===== config.mk =====
export PLATFORM = asap7
export DESIGN_NAME = load_store_unit
export DESIGN_NICKNAME = d
export VERILOG_FILES = /design/src/rtl/load_store_unit.sv
export SDC_FILE = /design/constraint.sdc
export NUM_CORES = 1
export LEC_CHECK = 0
export ABC_AREA = 1
export BUFFER_PORTS_ARGS = -buffer_cell BUFx2_ASAP7_75t_R
export CAP_MARGIN = 20
export CORE_MARGIN = 1.2
export CORE_UTILIZATION = 40
export CORNER = TC
export CTS_CLUSTER_DIAMETER = 10
export CTS_CLUSTER_SIZE = 28
export DETAILED_ROUTE_END_ITERATION = 8
export HOLD_SLACK_MARGIN = 12.0
export PLACE_DENSITY_LB_ADDON = 0.12
export SETUP_SLACK_MARGIN = 20.0
export SYNTH_ARGS = -nofsm -noshare
export SYNTH_HDL_FRONTEND = slang
export SYNTH_SLANG_ARGS = --single-unit
export TNS_END_PERCENT = 5

===== constraint.sdc =====
# times in ps, capacitances in fF
create_clock -name clk -period 550 [get_ports clk]
set_input_delay 55 -clock clk [delete_from_list [all_inputs] [get_ports clk]]
set_output_delay 55 -clock clk [all_outputs]
set_load 1 [all_outputs]

===== src/rtl/load_store_unit.sv =====
// Purpose: RV32I data-memory initiator; byte/half/word loads with sign/zero extension,
//          sub-word stores by read-modify-write of the addressed word.
// Latency: load 3 cycles, SW 2, SB/SH 4, trapped or unsupported request 1 (cycle 0 = accept edge).
// Backpressure: one request in flight; req_ready is high only in IDLE, requester holds until accepted.
//
// Ports:
//   clk, rst                          clock and synchronous active-high reset
//   req_valid/req_ready               request handshake from execute stage
//   req_store, req_funct3, req_addr,  request fields, captured at accept
//   req_wdata
//   resp_valid, resp_rdata,           single-cycle completion pulse with load data / misalign flag
//   resp_misaligned
//   mem_read, mem_write, mem_address, word-wide data memory port; read data arrives the cycle
//   mem_write_data, mem_read_data     after mem_read
//
// Optional feature: define LSU_MISALIGN_TRAP_EN to complete misaligned requests without any
// memory access and with resp_misaligned set. Otherwise low address bits are simply ignored.

module load_store_unit #(
    parameter int ADDR_WIDTH = 32
) (
    input  logic                  clk,
    input  logic                  rst,
    input  logic                  req_valid,
    output logic                  req_ready,
    input  logic                  req_store,
    input  logic [2:0]            req_funct3,
    input  logic [ADDR_WIDTH-1:0] req_addr,
    input  logic [31:0]           req_wdata,
    output logic                  resp_valid,
    output logic [31:0]           resp_rdata,
    output logic                  resp_misaligned,
    output logic                  mem_read,
    output logic                  mem_write,
    output logic [ADDR_WIDTH-1:0] mem_address,
    output logic [31:0]           mem_write_data,
    input  logic [31:0]           mem_read_data
);

    typedef enum logic [2:0] {
        S_IDLE,
        S_RD,
        S_CAP,
        S_WR,
        S_RESP
    } state_t;

    state_t state, state_nxt;

    logic [ADDR_WIDTH-1:0] addr_q;
    logic [2:0]            funct3_q;
    logic                  store_q;
    logic [15:0]           wdata_q;     // only the low half is needed for SB/SH merging
    logic [31:0]           rdata_q;
    logic [31:0]           wr_data_q;
    logic                  misal_q;

    logic                  accept;
    logic                  unsup;
    logic                  trap;
    logic [7:0]            lane_b;
    logic [15:0]           lane_h;
    logic [31:0]           load_fmt;
    logic [31:0]           merged;

    // Request decode: unsupported encodings win over misalignment.
    always_comb begin
        unsup = (req_funct3 == 3'b011) || (req_funct3[2:1] == 2'b11);
`ifdef LSU_MISALIGN_TRAP_EN
        case (req_funct3[1:0])
            2'b01:   trap = req_addr[0] & ~unsup;
            2'b10:   trap = (req_addr[1:0] != 2'b00) & ~unsup;
            default: trap = 1'b0;
        endcase
`else
        // Without trapping, H ignores addr[0] and W ignores addr[1:0]; the lane
        // selection below never looks at those bits, so nothing else is needed.
        trap = 1'b0;
`endif
    end

    // State register
    always_ff @(posedge clk) begin
        if (rst) begin
            state <= S_IDLE;
        end else begin
            state <= state_nxt;
        end
    end

    // Next state and control outputs
    always_comb begin
        state_nxt  = state;
        req_ready  = 1'b0;
        resp_valid = 1'b0;
        mem_read   = 1'b0;
        mem_write  = 1'b0;
        accept     = 1'b0;
        case (state)
            S_IDLE: begin
                req_ready = 1'b1;
                accept    = req_valid;
                if (req_valid) begin
                    if (unsup || trap) begin
                        state_nxt = S_RESP;
                    end else if (req_store && (req_funct3[1:0] == 2'b10)) begin
                        state_nxt = S_WR;
                    end else begin
                        state_nxt = S_RD;
                    end
                end
            end
            S_RD: begin
                mem_read  = ~rst;
                state_nxt = S_CAP;
            end
            S_CAP: begin
                state_nxt = store_q ? S_WR : S_RESP;
            end
            S_WR: begin
                // Gated by reset so a reset landing here never commits a write.
                mem_write = ~rst;
                state_nxt = S_RESP;
            end
            S_RESP: begin
                resp_valid = 1'b1;
                state_nxt  = S_IDLE;
            end
            default: state_nxt = S_IDLE;
        endcase
    end

    // Load formatting and store merge from the word returned in CAP
    always_comb begin
        lane_b = mem_read_data[{addr_q[1:0], 3'b000} +: 8];
        lane_h = addr_q[1] ? mem_read_data[31:16] : mem_read_data[15:0];
        case (funct3_q)
            3'b000:  load_fmt = {{24{lane_b[7]}}, lane_b};
            3'b001:  load_fmt = {{16{lane_h[15]}}, lane_h};
            3'b100:  load_fmt = {24'h0, lane_b};
            3'b101:  load_fmt = {16'h0, lane_h};
            default: load_fmt = mem_read_data;
        endcase
        merged = mem_read_data;
        if (funct3_q[1:0] == 2'b00) begin
            merged[{addr_q[1:0], 3'b000} +: 8] = wdata_q[7:0];
        end else begin
            merged[{addr_q[1], 4'b0000} +: 16] = wdata_q;
        end
    end

    // Captured request and result registers
    always_ff @(posedge clk) begin
        if (rst) begin
            addr_q    <= '0;
            funct3_q  <= 3'b000;
            store_q   <= 1'b0;
            wdata_q   <= 16'h0;
            rdata_q   <= 32'h0;
            wr_data_q <= 32'h0;
            misal_q   <= 1'b0;
        end else begin
            if (accept) begin
                addr_q   <= req_addr;
                funct3_q <= req_funct3;
                store_q  <= req_store;
                wdata_q  <= req_wdata[15:0];
                rdata_q  <= 32'h0;
                misal_q  <= trap;
                // SW writes req_wdata directly; SB/SH overwrite this in CAP.
                if (req_store) begin
                    wr_data_q <= req_wdata;
                end
            end
            if (state == S_CAP) begin
                if (store_q) begin
                    wr_data_q <= merged;
                end else begin
                    rdata_q <= load_fmt;
                end
            end
        end
    end

    assign resp_rdata      = rdata_q;
    assign resp_misaligned = misal_q;
    assign mem_address     = {2'b00, addr_q[ADDR_WIDTH-1:2]};
    assign mem_write_data  = wr_data_q;

endmodule


==> results_dict.tcl, run 1 <==
set metrics [dict create \
    dieHeight_um 19.4 \
    required_ps 621 \
    antenna_left 0 \
    drt_first_iter_violations 115 \
    place.gp.congestion 0.570 \
    wl_m3_um 1390 \
    initial_utilization_pct 40.8 \
    rrSetupSlack_ps 135 \
    h-tree-depth 4 \
    skew_ps 5.65 \
    grt_pass1_vias 8710 \
    placed_cells 1254 \
    top_layer "M5" \
    drive_gt1_share_pct 38.8 \
    layout.nets 1329 \
    postCtsHoldBufs 72 \
    hold_violations 0 \
    vias_per_cell 6.85 \
    yosys_register_bits 119 \
    avgSynthCellArea_sq_um 0.113 \
    die_area_sq_um 376 \
    r2r-start "state[0]" \
    overflow 0 \
    insertion_delay_ps 85 \
    grt.total_usage_pct 9.77 \
    synth.distinct_cells 34 \
    grt_pass1_wl_um 4690 \
    maxCapViolations 0 \
    critPathLaunch "state[0]" \
    clock.fmax_ghz 2.41 \
    cts_tree "built" \
    period_minus_slack_ps 415 \
    syn2layout_area_growth_pct 20.3 \
    drc_errors 0 \
    synth_warnings 1 \
    clockRootBuffer "BUFx4" \
    slew-limit-headroom_pct 43.4 \
    cts_setup_buffers 0 \
    clk_pin_slew_ps 16 \
    period_share_pct 75.5 \
    synthCells 1019 \
    rsz0062_at_grt "false" \
    coreArea_sq_um 283 \
    cp_max_fo 27 \
    max-vdd-ir-drop_uv 2440 \
    worst_pin_slew_ps 181 \
    hold_path.class "in -> reg" \
    arrival_ps 486 \
    hp-start "req_funct3[0]" \
    p_total_uw 881 \
    diodes 0 \
    hpwl_um 2260 \
    avgRoutedWirePerCell_um 2.25 \
    cts_made_buffers 17 \
    wl_um 3070 \
    final_core_util_pct 49.1 \
    nFillCells 1630 \
    tns_ps 0 \
    setup_viol 0 \
    m2_length_um 1250 \
    m4_length_um 304 \
    ios 204 \
    pre_cts_ws_ps 137 \
    start_kind "flip-flop" \
    ys_seq_area_share_pct 30.0 \
    stdcell_count 1363 \
    status "complete, no violations" \
    syn_area_sq_um 116 \
    final_common_cell "BUFx2" \
    io_buffers 200 \
    drv_slew 0 \
    die_w_um 19.4 \
    clock-sinks 119 \
    worst_slack_ps 135 \
    cts_buffer_depth 2 \
    endpoint_kind "flip-flop" \
    dr_total_vias 9332 \
    grt_max_degree 70 \
    num_rows 62 \
    most-common-layout-cells "BUFx2, INVx1, DFFHQNx1" \
    worstSetupPathType "reg -> reg" \
    p_per_area_nw_per_um2 6340 \
    multi_input_area_sq_um 65.3 \
    p_leak_uw 0.122 \
    first_pass_iters 5 \
    cts_resized 0 \
    seq_area_sq_um 34.7 \
]
## worst paths after layout
check | depth (start not counted) | end
max reg2reg | 6 | mem_write_data[8]
max | 6 | mem_write_data[8]
min | 3 | funct3_q[0]
min reg2reg | 2 | mem_write_data[19]
## registers in the layout (all words and copies together), names as in the netlist
name            count
store_q             1
resp_rdata         32
addr_q             32
state               3
wdata_q            16
funct3_q            3
mem_write_data     32
## power by group
part | switching [uW] | internal, uW
Clock | 140 | 180
Combinational | 150 | 107
Sequential | 14.5 | 289
## cells by family after synthesis
family	synth area share, %
AOI/OAI and AO/OA	34.2
buffers and inverters	13.4
DFF	30.0
other	0.0379
and+or+nand+nor	22.3
## critical path, cell delays in order, from the launching register on
cell,delay (ps)
DFFHQNx1,68
AND3x1,54
NAND2x2,50
NOR2x2,74
NOR2x2,83
AO21x1,46
NOR2x1,11
## cell usage after synthesis
master    count  area [sq um]
INVx1       150          6.56
DFFHQNx1    119          34.7
AOI21x1     106          12.4
OA21x2      100          10.2
NOR2x1       89          7.79
AO21x1       83          7.26
BUFx2        81          5.90
NAND2x1      75          6.56
OAI21x1      48          5.60
AND2x2       39          3.41
OR3x1        39          3.41
OAI22x1      13          1.90
BUFx3        11         0.962
AND3x1        9         0.787
BUFx6f        8          1.17
NAND3x1       7          1.12
NOR3x1        6         0.962
AO22x1        5         0.656
AOI221x1      4         0.816
NAND2x2       4         0.583
AND2x4        3         0.437
NOR2x2        3         0.437
OA211x2       3         0.350
AND4x1        2         0.204
AOI211x1      2         0.350
BUFx4         2         0.204
BUFx12f       1         0.262
BUFx5         1         0.117
INVx2         1        0.0583
INVx3         1        0.0729
INVx4         1        0.0875
INVx5         1         0.102
OR4x1         1         0.102
TIELOx1       1        0.0437
## metrics by stage
stage | hold slack [ps] | instance area (sq um)
final | 15.9 | 139
after global routing | 12.4 | 139
after CTS | 12.0 | 139
after floorplan | 61.9 | 116
after global placement | 66.5 | 127
after detailed placement | 66.5 | 127
## final cells by class
type	count	area share, %
Tap cell	124	2.60
Sequential cell	119	25.0
Inverter	154	4.97
Tie cell	3	0.0944
Clock inverter	13	1.83
Multi-Input combinational cell	641	47.0
Clock buffer	19	3.05
Timing Repair Buffer	290	15.5
## layer usage
layer	vias to the layer above	global-route usage (%)
M6	0	0
M4	118	3.50
M5	0	2.94
M2	4980	22.7
M3	552	18.6
M7	-	0
M1	3682	-
Power figures use the tool's default switching activity.
==> run 2: changes to the inputs <==
==> constraint.sdc (replaced) <==
# times in ps, capacitances in fF
create_clock -name clk -period 400 [get_ports clk]
set_input_delay 40 -clock clk [delete_from_list [all_inputs] [get_ports clk]]
set_output_delay 40 -clock clk [all_outputs]
set_load 1 [all_outputs]
==> run 2 against run 1 <==
Compared with the run above: sequential cell count stayed put; critical path depth is 2 higher; clock-buffer cell count stayed put; fmax is 31% higher; first-iteration DRC count is 23% higher; clock skew is 0.18 ps higher; combinational power is 47% higher; die area stayed put; sequential share of layout area is 1.4 points lower; largest power group unchanged.
==> results_dict.tcl, run 2 (same netlist as run 1, synthesis figures left out) <==
set metrics [dict create \
    cts_resized 0 \
    drive_gt1_share_pct 43.6 \
    grt_pass1_wl_um 4720 \
    critPathBufInv 2 \
    rsz0062_at_grt "false" \
    hpwl_um 2270 \
    arrival_ps 391 \
    clk_pin_slew_ps 18 \
    dr_total_vias 9619 \
    required_ps 474 \
    period_share_pct 79.3 \
    io_buffers 200 \
    h-tree-depth 4 \
    m2_length_um 1280 \
    diodes 0 \
    worstSetupPathType "reg -> reg" \
    crit_family "buffers and inverters" \
    holdPathEnd "mem_write_data[17]" \
    clockRootBuffer "BUFx4" \
    ios 204 \
    hp-start "req_wdata[17]" \
    vias_per_cell 6.55 \
    grt_max_degree 70 \
    hold_violations 0 \
    die_area_sq_um 376 \
    start_kind "flip-flop" \
    drc_errors 0 \
    crit_slowest_cell "DFFHQNx2" \
    place.gp.congestion 0.564 \
    max-vdd-ir-drop_uv 2780 \
    antenna_left 0 \
    num_rows 62 \
    most-common-layout-cells "BUFx2, INVx1, DFFHQNx1" \
    worst_r2r_endpoint "resp_rdata[21]" \
    cts_tree "built" \
    wl_m3_um 1440 \
    worst_pin_slew_ps 142 \
    drt_first_iter_violations 141 \
    period_minus_slack_ps 317 \
    syn2layout_area_growth_pct 27.3 \
    tns_ps 0 \
    worstPathCellList "BUFx10 > NAND2x1 > AOI21x1 > NOR2x2 > OAI21x1 > BUFx3 > OAI21x1 > AOI21x1" \
    coreArea_sq_um 283 \
    max_stage_delay_ps 71 \
    layout.nets 1434 \
    final_common_cell "BUFx2" \
    skew_ps 5.83 \
    slew-limit-headroom_pct 55.8 \
    initial_utilization_pct 40.8 \
    drv_slew 0 \
    m4_length_um 271 \
    rrSetupSlack_ps 83 \
    cts_made_buffers 17 \
    maxCapViolations 0 \
    hold_path.class "in -> reg" \
    cp_max_fo 69 \
    die_w_um 19.4 \
    p_leak_uw 0.130 \
    grt.total_usage_pct 9.83 \
    r2r-start "addr_q[1]" \
    insertion_delay_ps 85 \
    avgRoutedWirePerCell_um 2.11 \
    clock-sinks 119 \
    endpoint_kind "flip-flop" \
    rr_worst_depth 8 \
    dieHeight_um 19.4 \
    wl_um 3100 \
    status "complete, no violations" \
    overflow 0 \
    grt_pass1_vias 8900 \
    p_total_uw 1230 \
    min_path_cells 6 \
    p_per_area_nw_per_um2 8360 \
    cts_buffer_depth 2 \
    setup_viol 0 \
    nFillCells 1583 \
    clock.fmax_ghz 3.15 \
    first_pass_iters 6 \
]
run 2: cell types whose count changed in the layout (fill, tap and decap cells not counted):
cell | before | now
BUFx10 | 16 | 17
BUFx2 | 277 | 374
BUFx3 | 10 | 13
BUFx6f | 3 | 7
INVx3 | 2 | 4
INVx5 | 4 | 1
INVx8 | 1 | 2
run 2: through the flow:
step / utilization, % / cells / area (sq um) / setup slack (ps) / hold WS [ps]
2_1_floorplan: - / 1021 / 116 / 144 / 46.9
3_3_place_gp: 45.1 / 1262 / 128 / 93.4 / 66.3
3_5_place_dp: 45.1 / 1262 / 128 / 90.9 / 66.2
4_1_cts: 51.7 / 1457 / 146 / 89.4 / 12.1
5_1_grt: 52.0 / 1468 / 147 / 70.0 / 12.3
6_report: 52.0 / 1468 / 147 / 82.8 / 12.9
run 2: per-layer routing:
metal	global-route usage [%]	share of wire (%)	vias up
M1	-	-	3892
M2	22.7	41	5091
M3	19.2	46	527
M4	3.32	8.7	109
M5	2.67	3.4	0
M6	0	0	0
M7	0	0	-
run 2: report_power, final:
| part | total [uW] | internal (uW) | switching [uW] |
|---|---|---|---|
| clock | 436 | 247 | 189 |
| combinational | 379 | 164 | 214 |
| sequential | 415 | 398 | 17.8 |
| total | 1230 | 809 | 421 |
run 2: worst register-to-register path, delay by kind of cell, from the launching register on:
family | cells | stage delay [ps]
flip-flops | 1 | 71
AND/OR/NAND/NOR | 2 | 80
AO/OA/AOI/OAI | 4 | 74
buffers and inverters | 2 | 82
run 2: worst max path at each step:
| stage | from | to | slack, ps | cells past startpoint |
|---|---|---|---|---|
| detailed placement | state[1] | resp_rdata[2] | 91 | 7 |
| global placement | state[1] | resp_rdata[2] | 93 | 7 |
| finish | addr_q[1] | resp_rdata[21] | 83 | 8 |
| CTS | state[1] | resp_rdata[1] | 89 | 7 |
| floorplan | state[1] | mem_write_data[24] | 144 | 8 |
| global route | addr_q[1] | resp_rdata[17] | 70 | 8 |
run 2: timing repair:
action	in CTS	in global routing
setup buffers	0	0
hold buffers	163	11
endpoints found under the hold margin	110	11
run 2: layout make-up:
| class | instances | area, sq um | share of cell area, % |
|---|---|---|---|
| multi-input cells | 641 | 65.3 | 44.4 |
| clock inverters | 13 | 2.52 | 1.72 |
| well taps | 124 | 3.62 | 2.46 |
| tie cells | 3 | 0.131 | 0.0892 |
| clock buffers | 19 | 4.24 | 2.88 |
| repair buffers | 395 | 29.6 | 20.1 |
| flip-flops and latches | 119 | 34.7 | 23.6 |
| inverters | 154 | 6.91 | 4.70 |
==> run 3: changes to the inputs <==
==> constraint.sdc (replaced) <==
# times in ps, capacitances in fF
create_clock -name clk -period 310 [get_ports clk]
set_input_delay 31 -clock clk [delete_from_list [all_inputs] [get_ports clk]]
set_output_delay 31 -clock clk [all_outputs]
set_load 1 [all_outputs]
==> run 3 against run 2 <==
Compared with the run above: global-route usage up 0.25 points; worst setup slack worse by 63 ps; clock skew is 0.39 ps higher; wire length is 4.1% higher; via count is 4.0% higher; fmax rose by 9.4%; register-to-register slack lost 63 ps; sequential power rose by 29%; critical path depth is 1 lower; first-iteration DRC count is 17% higher; cell area rose by 3.2%; combinational power rose by 35%.
==> results_dict.tcl, run 3 (same netlist as run 1, synthesis figures left out) <==
set metrics [dict create \
    status "complete, no violations" \
    most-common-layout-cells "BUFx2, INVx1, DFFHQNx1" \
    worstSetupPathType "reg -> reg" \
    hold_violations 0 \
    clockRootBuffer "BUFx4" \
    cts_buffer_depth 2 \
    dr_total_vias 10000 \
    maxCapViolations 0 \
    avgRoutedWirePerCell_um 2.13 \
    first_pass_iters 3 \
    period_share_pct 93.6 \
    skew_ps 6.22 \
    grt.total_usage_pct 10.1 \
    design_area_sq_um 152 \
    clock-sinks 119 \
    num_rows 62 \
    hpwl_um 2300 \
    layout.nets 1484 \
    start_kind "flip-flop" \
    diodes 0 \
    p_total_uw 1620 \
    setup_viol 0 \
    wl_um 3230 \
    arrival_ps 358 \
    cts_tree "built" \
    initial_utilization_pct 40.8 \
    cts_made_buffers 17 \
    drv_slew 0 \
    insertion_delay_ps 85 \
    antenna_left 0 \
    clk_pin_slew_ps 17 \
    p_per_area_nw_per_um2 10600 \
    overflow 0 \
    drc_errors 0 \
    coreArea_sq_um 283 \
    required_ps 377 \
    syn2layout_area_growth_pct 31.4 \
    grt_pass1_wl_um 4870 \
    drt_first_iter_violations 165 \
    slew-limit-headroom_pct 61.5 \
    ios 204 \
    hold_path.class "in -> reg" \
    dieHeight_um 19.4 \
    worst_pin_slew_ps 123 \
    max-vdd-ir-drop_uv 4000 \
    p_leak_uw 0.137 \
    final_common_cell "BUFx2" \
    tns_ps 0 \
    grt_max_degree 45 \
    die_area_sq_um 376 \
    io_buffers 200 \
    rsz0062_at_grt "true" \
    endpoint_kind "flip-flop" \
    period_minus_slack_ps 290 \
    cp_max_fo 37 \
    h-tree-depth 4 \
    placed_area_sq_um 129 \
    vias_per_cell 6.59 \
    die_w_um 19.4 \
    clock.fmax_ghz 3.45 \
    grt_pass1_vias 9344 \
    place.gp.congestion 0.562 \
    drive_gt1_share_pct 45.8 \
]
## run 3: cell types whose count changed in the layout (fill, tap and decap cells not counted), moves of 2 or more
cell    change
INVx5       +3
BUFx6f      +5
BUFx3      +10
BUFx4f      +2
INVx3       -2
BUFx2      +32
## run 3: final timing paths
path,startpoint,endpoint,slack (ps),depth (start not counted)
min,mem_read_data[31],resp_rdata[31],15,5
min reg2reg,mem_write_data[19],mem_write_data[19],66,2
max reg2reg,state[2],mem_write_data[7],20,7
max,state[2],mem_write_data[7],20,7
## run 3: through the flow
stage	utilization [%]	setup WS (ps)	instances	hold slack, ps
final	53.6	20.0	1518	14.7
after floorplan	-	54.1	1021	37.9
after global placement	45.5	15.6	1273	59.8
after detailed placement	45.5	12.1	1273	60.1
after CTS	53.1	18.2	1507	12.1
after global routing	53.6	15.1	1518	12.2
## run 3: cell type report
class	count	area, sq um
clock inverter	13	2.54
multi-input combinational	642	65.5
tie	3	0.131
clock buffer	19	4.24
fill	1620	131
tap	124	3.62
timing repair buffer	444	33.9
inverter	154	7.16
sequential	119	34.7
## run 3: critical path, cell delays in order (launching register included)
cell and delay (ps):
DFFHQNx1 68, AND3x4 39, NAND2x2 15, NOR2x2 21, BUFx6f 37, AND2x4 36
NOR2x1 11, AOI21x1 13
## run 3: where the power goes
group          switching, uW  internal, uW  leakage, uW  total (uW)
Combinational            284           229        0.102         513
Sequential              22.8           513       0.0267         536
Clock                    247           319      0.00837         567
## run 3: timing repair
action / in CTS / in global routing
hold buffers: 202 / 4
resized for setup: 2 / 12
hold endpoints to repair: 119 / 4
pin swaps: 0 / 3
gates cloned: 0 / 1
setup buffers: 0 / 6
setup endpoints to repair: 64 / 80
## run 3: metal layers
layer	wire length, um	vias to the layer above	global-route usage, %
M2	1320	5384	23.2
M1	-	3993	-
M7	0	-	0
M3	1530	520	20.0
M4	277	110	3.51
M6	0	0	0
M5	97	0	2.23
